===== config.mk =====
export PLATFORM = asap7
export DESIGN_NAME = diff_sq_accum_flat
export DESIGN_NICKNAME = d
export VERILOG_FILES = /design/src/rtl/diff_sq_pkg.sv /design/src/rtl/diff_sq_accum_if.sv /design/src/rtl/diff_sq_frame_ctr.sv /design/src/rtl/diff_sq_accum.sv /design/src/flat_wrapper.sv
export SDC_FILE = /design/constraint.sdc
export NUM_CORES = 1
export LEC_CHECK = 0
export BUFFER_PORTS_ARGS = -buffer_cell BUFx2_ASAP7_75t_R
export CAP_MARGIN = 20
export CORE_MARGIN = 1.2
export CORE_UTILIZATION = 50
export CORNER = BC
export CTS_CLUSTER_SIZE = 8
export DETAILED_ROUTE_END_ITERATION = 16
export HOLD_SLACK_MARGIN = 6.0
export PLACE_DENSITY = 0.73
export SKIP_CTS_REPAIR_TIMING = 1
export SLEW_MARGIN = 25
export SYNTH_ARGS = -nofsm -noshare
export SYNTH_HDL_FRONTEND = slang
export SYNTH_SLANG_ARGS = --single-unit

===== constraint.sdc =====
# times in ps, capacitances in fF
create_clock -name clk -period 590 [get_ports clk]
set_input_delay 147.5 -clock clk [delete_from_list [all_inputs] [get_ports clk]]
set_output_delay 147.5 -clock clk [all_outputs]
set_load 1 [all_outputs]

===== src/rtl/diff_sq_pkg.sv =====
// diff_sq_pkg: shared constants, state type and accumulator sizing helper for diff_sq_accum.
package diff_sq_pkg;
    localparam int DATA_W_DEF = 10;

    typedef enum logic {ACCUM, HOLD} state_t;

    function automatic int acc_w_min(input int data_w, input int count);
        return data_w + $clog2(count);
    endfunction
endpackage


===== src/rtl/diff_sq_accum_if.sv =====
// diff_sq_accum_if: product input stream and frame-total output stream of diff_sq_accum.
interface diff_sq_accum_if #(
    parameter int DATA_W = 10,
    parameter int ACC_W  = 12
);
    logic              in_valid;
    logic [DATA_W-1:0] in_data;
    logic              in_ready;
    logic              out_valid;
    logic              out_ready;
    logic [ACC_W-1:0]  out_sum;
    logic              drop_err;

    modport master (
        output in_valid, in_data, out_ready,
        input  in_ready, out_valid, out_sum, drop_err
    );

    modport slave (
        input  in_valid, in_data, out_ready,
        output in_ready, out_valid, out_sum, drop_err
    );
endinterface


===== src/rtl/diff_sq_frame_ctr.sv =====
// diff_sq_frame_ctr: counts accepted products in a frame and flags the last one.
module diff_sq_frame_ctr #(
    parameter int COUNT = 4
) (
    input  logic clk,
    input  logic rst_n,
    input  logic clr,
    input  logic adv,
    output logic last
);
    localparam int CW = $clog2(COUNT);

    logic [CW-1:0] cnt;

    assign last = cnt == CW'(COUNT - 1);

    always_ff @(posedge clk) begin
        if (!rst_n || clr)
            cnt <= '0;
        else if (adv)
            cnt <= last ? '0 : cnt + 1'b1;
    end
endmodule


===== src/rtl/diff_sq_accum.sv =====
// diff_sq_accum: sums COUNT products per frame and presents the total on a valid/ready output.
// Optional DIFF_SQ_ACCUM_MAX_TRACK_EN adds out_max, the largest product of the frame.
module diff_sq_accum
    import diff_sq_pkg::*;
#(
    parameter int COUNT  = 4,
    parameter int DATA_W = DATA_W_DEF,
    parameter int ACC_W  = 12
) (
    input  logic              clk,
    input  logic              rst_n,
    input  logic              clr,
`ifdef DIFF_SQ_ACCUM_MAX_TRACK_EN
    output logic [DATA_W-1:0] out_max,
`endif
    diff_sq_accum_if.slave    bus
);
    if (COUNT < 2 || COUNT > 64) begin : g_bad_count
        $fatal(1, "diff_sq_accum: COUNT out of range 2..64");
    end
    if (ACC_W < acc_w_min(DATA_W, COUNT)) begin : g_bad_acc_w
        $fatal(1, "diff_sq_accum: ACC_W too narrow for DATA_W and COUNT");
    end

    state_t           state, state_n;
    logic [ACC_W-1:0] acc;
    logic [ACC_W-1:0] sum_n;
    logic             accept;
    logic             last;

    assign bus.in_ready  = state == ACCUM && !clr;
    assign bus.out_valid = state == HOLD;
    assign accept        = bus.in_valid && bus.in_ready;
    assign sum_n         = acc + ACC_W'(bus.in_data);

    diff_sq_frame_ctr #(.COUNT(COUNT)) u_ctr (
        .clk   (clk),
        .rst_n (rst_n),
        .clr   (clr),
        .adv   (accept),
        .last  (last)
    );

    always_ff @(posedge clk) begin
        if (!rst_n)
            state <= ACCUM;
        else
            state <= state_n;
    end

    always_comb begin
        state_n = state;
        if (clr)
            state_n = ACCUM;
        else if (accept && last)
            state_n = HOLD;
        else if (state == HOLD && bus.out_ready)
            state_n = ACCUM;
    end

    always_ff @(posedge clk) begin
        if (!rst_n || clr)
            acc <= '0;
        else if (accept)
            acc <= last ? '0 : sum_n;
    end

    // out_sum survives clr; it is only meaningful while out_valid is high
    always_ff @(posedge clk) begin
        if (!rst_n)
            bus.out_sum <= '0;
        else if (accept && last)
            bus.out_sum <= sum_n;
    end

    always_ff @(posedge clk) begin
        if (!rst_n || clr)
            bus.drop_err <= 1'b0;
        else if (bus.in_valid && !bus.in_ready)
            bus.drop_err <= 1'b1;
    end

`ifdef DIFF_SQ_ACCUM_MAX_TRACK_EN
    logic [DATA_W-1:0] mx;
    logic [DATA_W-1:0] mx_n;

    assign mx_n = bus.in_data > mx ? bus.in_data : mx;

    always_ff @(posedge clk) begin
        if (!rst_n || clr)
            mx <= '0;
        else if (accept)
            mx <= last ? '0 : mx_n;
    end

    always_ff @(posedge clk) begin
        if (!rst_n)
            out_max <= '0;
        else if (accept && last)
            out_max <= mx_n;
    end
`endif
endmodule


===== src/flat_wrapper.sv =====
// flat-port wrapper written by rule: the top's interface ports become plain ports
module diff_sq_accum_flat import diff_sq_pkg::*;
#(
    parameter int COUNT  = 4,
    parameter int DATA_W = DATA_W_DEF,
    parameter int ACC_W  = 12
)
  (clk, rst_n, clr, bus_in_valid, bus_in_data, bus_out_ready, bus_in_ready, bus_out_valid, bus_out_sum, bus_drop_err);
  diff_sq_accum_if #(.DATA_W(DATA_W), .ACC_W(ACC_W)) bus_i ();
  input  logic clk;
  input  logic rst_n;
  input  logic clr;
  input wire logic [$bits(bus_i.in_valid)-1:0] bus_in_valid;
  input wire logic [$bits(bus_i.in_data)-1:0] bus_in_data;
  input wire logic [$bits(bus_i.out_ready)-1:0] bus_out_ready;
  output wire logic [$bits(bus_i.in_ready)-1:0] bus_in_ready;
  output wire logic [$bits(bus_i.out_valid)-1:0] bus_out_valid;
  output wire logic [$bits(bus_i.out_sum)-1:0] bus_out_sum;
  output wire logic [$bits(bus_i.drop_err)-1:0] bus_drop_err;
  assign bus_i.in_valid = bus_in_valid;
  assign bus_i.in_data = bus_in_data;
  assign bus_i.out_ready = bus_out_ready;
  assign bus_in_ready = bus_i.in_ready;
  assign bus_out_valid = bus_i.out_valid;
  assign bus_out_sum = bus_i.out_sum;
  assign bus_drop_err = bus_i.drop_err;
  diff_sq_accum #(.COUNT(COUNT), .DATA_W(DATA_W), .ACC_W(ACC_W)) u_core (.clk(clk), .rst_n(rst_n), .clr(clr), .bus(bus_i));
endmodule

===== asap7_excerpts/config.mk =====
# From asap7/config.mk (excerpt)
# The design's config.mk overrides what is set with ?=.
export DONT_USE_CELLS          = *x1p*_ASAP7* *xp*_ASAP7*
export DONT_USE_CELLS          += SDF* ICG*
export IO_PLACER_H             ?= M4
export IO_PLACER_V             ?= M5
export PLACE_DENSITY ?= 0.60
export MIN_ROUTING_LAYER       ?= M2
export MIN_CLK_ROUTING_LAYER   ?= M4
export MAX_ROUTING_LAYER       ?= M7

===== asap7_excerpts/tech.lef =====
# From asap7/lef/asap7_tech_1x_201209.lef (excerpt)
LAYER M1
  TYPE ROUTING ;
  DIRECTION VERTICAL ;
  PITCH 0.036 ;
  WIDTH 0.018 ;
END M1
LAYER M2
  TYPE ROUTING ;
  DIRECTION HORIZONTAL ;
  WIDTH 0.018 ;
  PITCH 0.045 0.036 ;
END M2
LAYER M3
  TYPE ROUTING ;
  DIRECTION VERTICAL ;
  PITCH 0.036 ;
  WIDTH 0.018 ;
END M3
LAYER M4
  TYPE ROUTING ;
  DIRECTION HORIZONTAL ;
  PITCH 0.048 ;
  WIDTH 0.024 ;
END M4
LAYER M5
  TYPE ROUTING ;
  DIRECTION VERTICAL ;
  PITCH 0.048 ;
  WIDTH 0.024 ;
END M5
LAYER M6
  TYPE ROUTING ;
  DIRECTION HORIZONTAL ;
  PITCH 0.064 ;
  WIDTH 0.032 ;
END M6
LAYER M7
  TYPE ROUTING ;
  DIRECTION VERTICAL ;
  PITCH 0.064 ;
  WIDTH 0.032 ;
  TYPE ROUTING ;
  DIRECTION VERTICAL ;
END M7
# From asap7/lef/asap7sc7p5t_28_R_1x_220121a.lef (excerpt)
SITE asap7sc7p5t
  CLASS CORE ;
  SIZE 0.054 BY 0.270 ;
END asap7sc7p5t

===== asap7_excerpts/setRC.tcl =====
# From asap7/setRC.tcl (excerpt)
# Resistance in kohm and capacitance in fF, per um of wire. Final timing uses extracted values instead.
set_layer_rc -layer M2 -resistance 4.62311E-02 -capacitance 1.84542E-01
set_layer_rc -layer M3 -resistance 3.63251E-02 -capacitance 1.53955E-01
set_layer_rc -layer M4 -resistance 2.03083E-02 -capacitance 1.89434E-01
set_layer_rc -layer M5 -resistance 1.93005E-02 -capacitance 1.71593E-01
set_layer_rc -layer M6 -resistance 1.18619E-02 -capacitance 1.76146E-01
set_layer_rc -layer M7 -resistance 1.25311E-02 -capacitance 1.47030E-01
set_wire_rc -signal -resistance 3.23151E-02 -capacitance 1.73323E-01
set_wire_rc -clock -resistance 5.13971E-02 -capacitance 1.44549E-01

===== asap7_excerpts/cells.lib =====
/* Parts of the Liberty data used for synthesis and timing (excerpt, values as in the source). It
   holds, for a selection of cell families, the type with the most total area after synthesis (run
   1). Some cells of the worst setup path after layout (run 1) are included. Some of that path's
   arcs have their delay table, in full. Units and nominal conditions, the same in each file, are
   given once. Everything else is left out. */
/* asap7/lib/NLDM/asap7sc7p5t_AO_RVT_FF_nldm_211120.lib.gz */
library (asap7sc7p5t_AO_RVT_FF_nldm_211120) {
  delay_model : table_lookup;
  capacitive_load_unit (1,ff);
  leakage_power_unit : "1pW";
  time_unit : "1ps";
  voltage_unit : "1V";
  input_threshold_pct_fall : 50;
  input_threshold_pct_rise : 50;
  nom_temperature : 0;
  nom_voltage : 0.77;
  output_threshold_pct_fall : 50;
  output_threshold_pct_rise : 50;
  slew_lower_threshold_pct_fall : 10;
  slew_lower_threshold_pct_rise : 10;
  slew_upper_threshold_pct_fall : 90;
  slew_upper_threshold_pct_rise : 90;
  operating_conditions (PVT_0P77V_0C) {
    process : 1;
    temperature : 0;
    voltage : 0.77;
  }
  cell (AO21x1_ASAP7_75t_R) {
    area : 0.08748;
    leakage_power () {
      value : 82.0151;
    }
    pin (Y) {
      direction : output;
      function : "(A1 * A2) + (B)";
    }
    pin (A1) {
      direction : input;
      capacitance : 0.620008;
      rise_capacitance : 0.620008;
      fall_capacitance : 0.611597;
    }
    pin (A2) {
      direction : input;
      capacitance : 0.634173;
      rise_capacitance : 0.634173;
      fall_capacitance : 0.634001;
    }
    pin (B) {
      direction : input;
      capacitance : 0.634463;
      rise_capacitance : 0.626818;
      fall_capacitance : 0.634463;
    }
  }
}
/* asap7/lib/NLDM/asap7sc7p5t_INVBUF_RVT_FF_nldm_220122.lib.gz */
library (asap7sc7p5t_INVBUF_RVT_FF_nldm_211120) {
  lu_table_template (delay_template_7x7_x1) {
    variable_1 : input_net_transition;
    variable_2 : total_output_net_capacitance;
  }
  cell (BUFx2_ASAP7_75t_R) {
    area : 0.0729;
    pin (Y) {
      direction : output;
      function : "A";
      timing () {
        related_pin : "A";
        timing_sense : positive_unate;
        timing_type : combinational;
        cell_rise (delay_template_7x7_x1) {
          index_1 ("5, 10, 20, 40, 80, 160, 320");
          index_2 ("1.44, 2.88, 5.76, 11.52, 23.04, 46.08, 92.16");
          values ( \
            "12.833, 15.1458, 19.2469, 27.0069, 42.2618, 72.6543, 133.354", \
            "14.375, 16.6819, 20.7855, 28.5441, 43.7948, 74.1835, 134.892", \
            "17.1077, 19.4002, 23.4934, 31.2509, 46.5124, 76.8973, 137.61", \
            "20.8177, 23.184, 27.2907, 35.1222, 50.3904, 80.7705, 141.482", \
            "25.6039, 28.1015, 32.3042, 40.0777, 55.4388, 85.8452, 146.558", \
            "31.6728, 34.398, 38.8072, 46.5747, 61.8341, 92.0182, 152.527", \
            "38.4882, 41.6179, 46.4592, 54.3858, 69.8277, 100.137, 160.306" \
          );
        }
      }
    }
    pin (A) {
      direction : input;
      capacitance : 0.577042;
      rise_capacitance : 0.577042;
      fall_capacitance : 0.576706;
    }
  }
  cell (INVx1_ASAP7_75t_R) {
    area : 0.04374;
    leakage_power () {
      value : 32.6162;
    }
    pin (Y) {
      direction : output;
      function : "!A";
      timing () {
        related_pin : "A";
        timing_sense : negative_unate;
        timing_type : combinational;
        cell_rise (delay_template_7x7_x1) {
          index_1 ("5, 10, 20, 40, 80, 160, 320");
          index_2 ("0.72, 1.44, 2.88, 5.76, 11.52, 23.04, 46.08");
          values ( \
            "5.14806, 7.10554, 10.9386, 18.4988, 33.611, 63.8098, 124.057", \
            "6.61307, 8.77241, 12.5882, 20.1878, 35.2695, 65.3812, 125.717", \
            "8.68634, 11.5546, 16.0743, 23.6779, 38.7117, 68.7532, 129.057", \
            "11.5826, 15.3862, 21.4407, 30.6086, 45.8807, 76.0423, 136.01", \
            "15.5679, 20.7902, 28.861, 41.2033, 59.6935, 89.9615, 149.886", \
            "21.3729, 28.3053, 39.0587, 55.8996, 80.5968, 117.616, 178.899", \
            "30.1036, 39.2435, 53.6985, 75.924, 109.691, 159.007, 233.942" \
          );
        }
      }
    }
    pin (A) {
      direction : input;
      capacitance : 0.683716;
      rise_capacitance : 0.683678;
      fall_capacitance : 0.683716;
    }
  }
}
/* asap7/lib/NLDM/asap7sc7p5t_OA_RVT_FF_nldm_211120.lib.gz */
library (asap7sc7p5t_OA_RVT_FF_nldm_211120) {
  cell (OA21x2_ASAP7_75t_R) {
    area : 0.10206;
    leakage_power () {
      value : 118.393;
    }
    pin (Y) {
      direction : output;
      function : "(A1 * B) + (A2 * B)";
    }
    pin (A1) {
      direction : input;
      capacitance : 0.618357;
      rise_capacitance : 0.61012;
      fall_capacitance : 0.618357;
    }
    pin (A2) {
      direction : input;
      capacitance : 0.64849;
      rise_capacitance : 0.64849;
      fall_capacitance : 0.648421;
    }
    pin (B) {
      direction : input;
      capacitance : 0.636321;
      rise_capacitance : 0.636321;
      fall_capacitance : 0.629252;
    }
  }
}
/* asap7/lib/NLDM/asap7sc7p5t_SIMPLE_RVT_FF_nldm_211120.lib.gz */
library (asap7sc7p5t_SIMPLE_RVT_FF_nldm_250407) {
  cell (AND2x2_ASAP7_75t_R) {
    area : 0.08748;
    cell_leakage_power : 91.3895;
    leakage_power () {
      value : 91.3895;
    }
    pin (Y) {
      direction : output;
      function : "(A * B)";
    }
    pin (A) {
      direction : input;
      capacitance : 0.565527;
      rise_capacitance : 0.565527;
      fall_capacitance : 0.554236;
    }
    pin (B) {
      direction : input;
      capacitance : 0.577011;
      rise_capacitance : 0.576139;
      fall_capacitance : 0.577011;
    }
  }
}
/* asap7/lib/NLDM/asap7sc7p5t_SEQ_RVT_FF_nldm_220123.lib */
library (asap7sc7p5t_SEQ_RVT_FF_nldm_220123) {
  cell (DFFHQNx1_ASAP7_75t_R) {
    area : 0.2916;
    leakage_power () {
      value : 150.698;
    }
    pin (QN) {
      direction : output;
      function : "IQN";
    }
    pin (CLK) {
      direction : input;
      capacitance : 0.52201;
      rise_capacitance : 0.517449;
      fall_capacitance : 0.52201;
    }
    pin (D) {
      direction : input;
      capacitance : 0.62135;
      rise_capacitance : 0.62135;
      fall_capacitance : 0.619256;
    }
    ff (IQN,IQNN) {
      clocked_on : "CLK";
      next_state : "!D";
    }
  }
}

==> The excerpt's cells in the synthesized netlist (run 1) <==
{ "synth_cell_usage": {"columns": ["cell", "n", "area_um2"], "rows": [
  ["DFFHQNx1", 28, 8.165],
  ["OA21x2", 15, 1.531],
  ["AND2x2", 17, 1.487],
  ["INVx1", 33, 1.443],
  ["AO21x1", 13, 1.137],
  ["BUFx2", 6, 0.437],
  ["other types (28)", 108, 13.005],
  ["all cells", 220, 27.206]
]} }

==> Slew, load and delay along the final worst setup path (run 1) <==
Extracted parasitics: loads include the wires, and delays are computed at the effective capacitance, not at the whole load.
{ "layout_launch": {"kind": "input to output", "input_arrival_ps": 147.5} }
{ "layout_arcs": {"columns": ["cell", "arc", "edges", "wire_delay_in_ps", "input_transition_ps", "fanout", "load_cap_fF", "arc_delay_ps", "t_out_ps"], "rows": [
  ["BUFx2", "A to Y", "fall to fall", 0.0, 0.1, 2, 1.39, 11.7, 159.2],
  ["INVx1", "A to Y", "fall to rise", 0.1, 6.8, 3, 1.87, 8.8, 168.2],
  ["AND2x2", "B to Y", "rise to rise", 0.0, 13.4, 2, 1.75, 17.4, 185.6],
  ["BUFx2", "A to Y", "rise to rise", 0.1, 9.7, 1, 1.12, 13.7, 199.5]
]} }
{ "layout_path_end": {"t_arrival_ps": 199.6, "t_required_ps": 442.5, "setup_slack_ps": 242.9} }

==> out/results.ini, run 1 <==
[final_layout]
fin_cells=299
multi_input_area_um2=17.0
layout.nets=264
drive_gt1_frac=0.449
num-fill-cells=288
n_antenna_cell=0
ff_latch_area_um2=8.16
syn2layout_area_growth_pct=13.0

[timing]
fmaxAchievable_ghz=2.88
drv_slew=0
fin_tns_setup_ps=0
slew_headroom=0.772
clock_skew_ps=3.95
period_needed_ps=347
hold_viol=0
layout_setup_ws_ps=243
fin_crit_sh=0.588
setup_viol=0
worstMarginPinSlew_ps=72.9
rsz0062_at_grt=no

[routing]
wl_um=479
drt-pass1-iter-count=4
wl_per_cell_um=1.60
viasPerCell=6.39
ant_nets=0
drc=0
drtIter0Drc=28
vias=1912

[logic_synthesis]
netlist.top_cell.by_area=DFFHQNx1
syn_avg_cell_area_um2=0.124
ys_seq_area_frac=0.300
ys_top_cells_by_area=DFFHQNx1 30%, OA21x2 5.6%, AND2x2 5.5%, INVx1 5.3%, OA211x2 5.1%
yosys.area_share.simple=0.245
synthFlopType=DFFHQNx1
yosys-top-cells-count=33 x INVx1, 28 x DFFHQNx1, 17 x AND2x2, 15 x OA21x2, 13 x AO21x1
ys_types=34
ys_ff_latch=28
synth-warning-count=1
synth-xor-area-share=0.102
synth.most_common_cell=INVx1
syn_area_um2=27.2
synth_fp_nets=236
synth_cells=220
synth-compound-area-share=0.253
synth_comb_area_leader=compound AO/OA/AOI/OAI gates
async_flop_share=0
synthAdderAreaFrac=0.0268
synth_top_area_share=0.300

[clock_tree]
clkTransAtPathRegs_ps=36
cts_buffer_depth=2
cts_sinks=28
cts_tree=built
cts_made_buffers=3
cts-root-buf=BUFx2
clk_latency_ps=39
h-tree-depth=1

[global_routing]
grt_pass1_vias=1759
grt_use_m3=0.111
grt_overflow_total=0
grt_use_total=0.0610
grt_max_degree=25
use_m4=0.0175
gr-max-usage-layer=M2
use_m2=0.152
grt_pass1_wl_um=783

[setup_path]
critPathMaxStageDelay_ps=17
cp-end-kind=output port
crit_slowest_cell=AND2x2
worstSetupStartpointType=input port
critPathBufInv=3
r2r_start=u_core.acc[0]
worstPathRequired_ps=443
path_cells=BUFx2 -> INVx1 -> AND2x2 -> BUFx2
ff2ff_path_depth=10
critPathArrivalTime_ps=200
criticalPathCategory=in -> out
crit_fanout=3
r2r_end=u_core.bus.out_sum[10]
crit_family=buffers and inverters
worst_path_most_repeated_cell=BUFx2
r2r_setup_slack_ps=345

[die]
floorplan.initialDensity=0.532
rows=26
die-width_um=9.78
die_h_um=9.78
dieArea_um2=95.6
coreArea_um2=51.2
ios=30

[placement]
dp_hpwl_um=374
dp_slack_ps=238
routabilityCongestion=0.503
placed_cells_incl_taps=295
io_buffers=29

[power]
ir_drop_v=0.00135
power.leakage_uw=0.0208
p_per_area_mw_per_mm2=4290
power_uw=132

[hold_path]
hold_class=reg -> reg
min_to=u_core.bus.drop_err
hold_depth=2
hp-start=u_core.bus.drop_err

[flow_run]
maxCapViolations=0

[status]
outcome=finished, final reports clean

final cells by class:
| type | instances | share of cell area |
|---|---|---|
| repair buffers | 29 | 0.0688 |
| clock buffers | 4 | 0.0109 |
| flip-flops and latches | 28 | 0.266 |
| well taps | 52 | 0.0493 |
| multi-input cells | 151 | 0.555 |
| inverters | 35 | 0.0508 |
report_power, final:
group / total (uW) / leakage [uW] / internal (uW) / switching (uW)
Clock: 33.4 / 0.000217 / 11.1 / 22.3
Combinational: 25.3 / 0.0160 / 12.7 / 12.6
Sequential: 73.2 / 0.00461 / 72.3 / 0.857
sequential cells by signal, indices dropped and copies added (netlist names):
| register | flops |
|---|---|
| u_core.acc | 12 |
| u_core.u_ctr.cnt | 2 |
| u_core.bus.drop_err | 1 |
| u_core.bus.out_sum | 12 |
| u_core.bus.out_valid | 1 |
through the flow:
stage | utilization | cell area (um2) | hold WS [ps]
global route | 0.601 | 30.7 | 51.9
detailed placement | 0.594 | 30.4 | 46.2
floorplan | - | 27.2 | 46.5
CTS | 0.601 | 30.7 | 48.8
finish | 0.601 | 30.7 | 48.6
global placement | 0.594 | 30.4 | 46.4
cell usage in the layout (no fill, tap or decap), types with 6 or more instances in the layout:
master,instances
AND2x2,17
AND3x1,11
AO21x1,13
AO22x1,6
BUFx2,32
DFFHQNx1,28
INVx1,33
NAND2x1,10
NOR2x1,8
OA211x2,12
OA21x2,15
OR3x1,7
XNOR2x2,7
XOR2x2,7
worst min-delay path, delay by kind of cell, from the launching register on:
| family | cells | cell delay (ps) |
|---|---|---|
| flops | 1 | 40 |
| compound gates | 1 | 16 |
| buf+inv | 1 | 7 |
cell families after synthesis:
| family | count (synthesis) |
|---|---|
| buf+inv | 41 |
| xor+xnor | 17 |
| simple gates | 69 |
| compound gates | 60 |
| flops | 28 |
| fa+ha+maj | 5 |
metal layers:
layer  vias up  share of wire  routed length, um
M1         795              -                  -
M2        1016           0.46                220
M3          83           0.43                208
M4          18          0.079                 38
M5           0          0.025                 12
M6           0              0                  0
M7           -              0                  0
worst max-delay path by stage:
| stage | to | cells past startpoint | start | slack, ps |
|---|---|---|---|---|
| 2_1_floorplan | u_core.bus.out_sum[10] | 9 | bus_in_data[0] | 263 |
| 3_3_place_gp | u_core.bus.out_sum[10] | 10 | bus_in_data[0] | 240 |
| 3_5_place_dp | u_core.bus.out_sum[10] | 10 | bus_in_data[0] | 238 |
| 4_1_cts | bus_in_ready | 4 | clr | 243 |
| 5_1_grt | bus_in_ready | 4 | clr | 241 |
| 6_report | bus_in_ready | 4 | clr | 243 |
Note: power is estimated with default switching activity, not from simulation.
==> inputs of run 2 (changes only) <==
- ABC_AREA: not set -> 1
- PLACE_DENSITY: 0.73 -> 0.72
- clock period: 590 -> 365 ps (I/O delays scaled with it)
==> run 2 against run 1 <==
Net effect: sequential share of layout area decreased by 2.2 points; utilization decreased by 2.3 points; clock-buffer cell count down 1; critical endpoint unchanged; area after synthesis up 11%; via count rose by 6.1%; global-route usage is essentially flat.
==> out/results.ini, run 2 <==
[die]
dieArea_um2=103
die_h_um=10.2
coreArea_um2=58.0
floorplan.initialDensity=0.519
die-width_um=10.2
rows=28
ios=30

[logic_synthesis]
syn_avg_cell_area_um2=0.113
ys_seq_area_frac=0.272
synth-warning-count=1
synthFlopType=DFFHQNx1
ys_top_cells_by_area=DFFHQNx1 27%, NOR2x1 12%, AOI21x1 8.9%, INVx1 7.4%, OA21x2 6.8%
synth.most_common_cell=INVx1
netlist.top_cell.by_area=DFFHQNx1
synth_cells=265
ys_types=26
syn_area_um2=30.1
yosys-top-cells-count=51 x INVx1, 40 x NOR2x1, 28 x DFFHQNx1, 23 x AOI21x1, 21 x NAND2x1
synth_fp_nets=281
synth_top_area_share=0.272
async_flop_share=0
ys_ff_latch=28

[final_layout]
syn2layout_area_growth_pct=11.4
n_antenna_cell=0
layout.nets=308
final_util=0.578
reg_top3=u_core.acc: 12 flops, u_core.bus.out_sum: 12 flops, u_core.u_ctr.cnt: 2 flops
layout_commonest_cell=INVx1
drive_gt1_frac=0.292
layout_common_cells=51 x INVx1, 40 x NOR2x1, 32 x BUFx2

[setup_path]
r2r_start=u_core.acc[0]
cp-end-kind=output port
crit_fanout=8
ff2ff_path_depth=10
worstSetupStartpointType=input port
r2r_setup_slack_ps=147
r2r_end=u_core.acc[10]
worstPathRequired_ps=274
criticalPathCategory=in -> out
critPathArrivalTime_ps=145

[power]
p_per_area_mw_per_mm2=6480
power.leakage_uw=0.0215
ir_drop_v=0.00200

[clock_tree]
clkTransAtPathRegs_ps=33
cts_sinks=28
cts-root-buf=BUFx2
clk_latency_ps=41
cts_buffer_depth=2
cts_made_buffers=3
cts_tree=built
h-tree-depth=1

[global_routing]
grt_pass1_wl_um=828
grt_use_total=0.0613
grt_overflow_total=0
grt_pass1_vias=1980
grt_max_degree=17

[routing]
ant_nets=0
vias=2029
drc=0
wl_per_cell_um=1.43
drtIter0Drc=46
viasPerCell=5.85
wl_um=495
drt-pass1-iter-count=2

[placement]
io_buffers=29
dp_hpwl_um=421
dp_slack_ps=95.0
routabilityCongestion=0.529

[timing]
worstMarginPinSlew_ps=80.4
period_needed_ps=236
fin_crit_sh=0.647
rsz0062_at_grt=no
slew_headroom=0.749
drv_slew=0
fmaxAchievable_ghz=4.24
clock_skew_ps=6.45
hold_viol=0
fin_tns_setup_ps=0
setup_viol=0
layout_setup_ws_ps=129

[status]
outcome=finished, final reports clean

[hold_path]
min_to=u_core.bus.out_sum[10]
hold_depth=2
hold_class=reg -> reg
hp-start=u_core.bus.out_sum[10]

[flow_run]
maxCapViolations=0

[run 2: cell types whose count changed in the layout (fill, tap and decap cells not counted), moves of 5 or more]
cell / delta
AOI21x1: +22
NAND2x1: +11
OA21x2: +5
OR3x1: -7
AND2x2: -8
INVx1: +18
AND3x1: -8
OAI21x1: +12
OA211x2: -11
NOR2x1: +32
[run 2: area by class of cell]
cell class                      instances  area [um2]
Clock buffer                            3       0.219
Fill cell                             346        24.5
Clock inverter                          1      0.0729
Timing Repair Buffer                   29        2.11
Inverter                               55        2.49
Tap cell                               56        1.63
Multi-Input combinational cell        175        18.8
Sequential cell                        28        8.16
[run 2: report_power, final]
| part | internal, uW | switching (uW) | total, uW |
|---|---|---|---|
| clock network | 13.0 | 36.0 | 49.0 |
| registers | 117 | 1.86 | 119 |
| logic | 20.6 | 28.6 | 49.1 |
[run 2: metrics by stage]
stage,total power [uW],cell area [um2],hold WS (ps),std cells
3_3_place_gp,172,33.2,45.5,343
2_1_floorplan,164,30.1,44.1,265
4_1_cts,218,33.5,47.1,347
3_5_place_dp,173,33.2,45.8,343
6_report,217,33.5,47.0,347
5_1_grt,223,33.5,49.2,347
[run 2: how the worst max path moves through the flow]
stage                              to  slack, ps                 start  cells past startpoint
6_report                 bus_in_ready        129                   clr                      3
5_1_grt                  bus_in_ready        126  u_core.bus.out_valid                      3
4_1_cts                  bus_in_ready        129                   clr                      3
3_5_place_dp   u_core.bus.out_sum[10]         95        bus_in_data[0]                     12
3_3_place_gp   u_core.bus.out_sum[10]         97        bus_in_data[0]                     12
2_1_floorplan  u_core.bus.out_sum[10]        119        bus_in_data[0]                     11
[run 2: logic make-up (layout without fill, tap and decap cells)]
kind of cell | after synthesis | in the layout | synth area share
buffers and inverters | 62 | 88 | 0.103
adders and majority gates | 1 | 1 | 0.00679
DFF | 28 | 28 | 0.272
xor gates and xnor gates | 18 | 18 | 0.0970
AOI/OAI and AO/OA | 78 | 78 | 0.281
and+or+nand+nor | 78 | 78 | 0.240
[run 2: critical path, stage by stage]
cell    delay [ps]
BUFx2           16
NOR2x2          17
BUFx2           19
[run 2: routing by layer]
metal | wire length (um) | vias up | global-route usage
M7 | 0 | - | 0
M6 | 0 | 0 | 0
M5 | 20 | 0 | 0.0167
M4 | 35 | 21 | 0.0216
M3 | 249 | 73 | 0.129
M2 | 190 | 1065 | 0.129
M1 | - | 870 | -
==> inputs of run 3 (changes only) <==
- PLACE_DENSITY: 0.72 -> 0.75
- clock period: 365 -> 210 ps (I/O delays scaled with it)
==> run 3 against run 2 <==
Net effect: global-route usage is 0.38 points higher; die area stayed put; critical path depth is 6 higher; clock skew is 2.4 ps lower; final cell count is 4.9% higher; critical endpoint is now u_core.acc[7]; largest cell class unchanged; highest routed layer unchanged.
==> out/results.ini, run 3 (synthesized netlist as in run 2, its figures left out) <==
[status]
outcome=finished, final reports clean

[placement]
dp_slack_ps=-15.0
dp_hpwl_um=448
routabilityCongestion=0.541
io_buffers=29
placed_cells_incl_taps=360

[hold_path]
hold_depth=3
hold_class=in -> reg
min_to=u_core.bus.out_valid
hp-start=bus_out_ready

[clock_tree]
cts_made_buffers=3
clk_latency_ps=39
clkTransAtPathRegs_ps=37
h-tree-depth=1
cts-root-buf=BUFx2
cts_tree=built
cts_sinks=28
cts_buffer_depth=2

[timing]
hold_viol=0
period_needed_ps=196
fin_tns_setup_ps=0
layout_setup_ws_ps=13.9
drv_slew=0
setup_viol=0
slew_headroom=0.796
worstMarginPinSlew_ps=65.4
clock_skew_ps=4.02
hold_slack_ps=30.7
fin_crit_sh=0.934
fmaxAchievable_ghz=5.10
rsz0062_at_grt=no

[die]
die_h_um=10.2
rows=28
die-width_um=10.2
ios=30
floorplan.initialDensity=0.519
dieArea_um2=103
coreArea_um2=58.0

[flow_run]
maxCapViolations=0

[final_layout]
layout_commonest_cell=INVx1
syn2layout_area_growth_pct=16.3
layout.nets=325
ff_latch_area_um2=8.16
drive_gt1_frac=0.331
reg_top3=u_core.acc: 12 flops, u_core.bus.out_sum: 12 flops, u_core.u_ctr.cnt: 2 flops
n_antenna_cell=0
layout_common_cells=51 x INVx1, 40 x NOR2x1, 32 x BUFx2
num-fill-cells=322
multi_input_area_um2=18.8
fin_cells=364

[power]
power_uw=386
ir_drop_v=0.00435
p_per_area_mw_per_mm2=11000
power.leakage_uw=0.0232

[setup_path]
r2r_end=u_core.acc[7]
crit_fanout=4
criticalPathCategory=reg -> reg
crit_slowest_cell=DFFHQNx1
r2r_start=u_core.acc[4]
critPathArrivalTime_ps=225
worstSetupStartpointType=register
critPathMaxStageDelay_ps=54
r2r_setup_slack_ps=14
worstPathRequired_ps=239
path_cells=BUFx3 -> XNOR2x2 -> NAND2x1 -> NOR2x1 -> NAND2x1 -> NAND2x1 -> XNOR2x2 -> NAND2x1 -> AOI21x1
ff2ff_path_depth=9
cp-end-kind=register
worst_path_most_repeated_cell=NAND2x1

[routing]
vias=2140
drtIter0Drc=17
ant_nets=0
drt-pass1-iter-count=4
wl_um=527
drc=0
viasPerCell=5.88
wl_per_cell_um=1.45

[global_routing]
grt_use_total=0.0650
grt_pass1_vias=2107
grt_max_degree=17
grt_pass1_wl_um=871
grt_overflow_total=0

## run 3: cell count changes in the layout (fill, tap and decap cells not counted)
cell,delta
BUFx3,+17
## run 3: critical path: cells and delay by family, from the launching register on
kind | cells | cell delay, ps
AO/OA/AOI/OAI | 1 | 9
AND/OR/NAND/NOR | 5 | 54
XOR/XNOR | 2 | 48
flip-flops | 1 | 54
buffers and inverters | 1 | 19
## run 3: how the worst max path moves through the flow
stage,depth (start not counted),slack (ps),end,startpoint
after floorplan,11,3,u_core.bus.out_sum[10],bus_in_data[0]
after global placement,12,-13,u_core.bus.out_sum[10],bus_in_data[0]
after detailed placement,12,-15,u_core.bus.out_sum[10],bus_in_data[0]
after CTS,9,14,u_core.acc[7],u_core.acc[4]
after global routing,10,4,u_core.bus.out_sum[10],u_core.acc[0]
final,9,14,u_core.acc[7],u_core.acc[4]
## run 3: power by group
group | switching, uW | total, uW | internal (uW)
registers | 2.58 | 206 | 203
clock network | 64.3 | 87.0 | 22.7
logic | 52.0 | 93.4 | 41.4
total | 119 | 386 | 267
## run 3: routing by layer
layer / vias to the layer above / wire length [um] / GRT usage
M7: - / 0 / 0
M6: 0 / 0 / 0
M5: 0 / 15 / 0.0104
M4: 20 / 35 / 0.0172
M3: 80 / 269 / 0.141
M2: 1135 / 207 / 0.143
M1: 905 / - / -
## run 3: area by class of cell
cell class	count	share of cell area
multi-input cells	175	0.537
flip-flops and latches	28	0.233
repair buffers	46	0.103
inverters	55	0.0713
well taps	56	0.0467
clock buffers	3	0.00625
clock inverters	1	0.00208
## run 3: through the flow
stage                      util  instance area [um2]
final                     0.603                 35.0
after CTS                 0.603                 35.0
after global placement    0.598                 34.7
after floorplan               -                 30.1
after global routing      0.603                 35.0
after detailed placement  0.598                 34.7
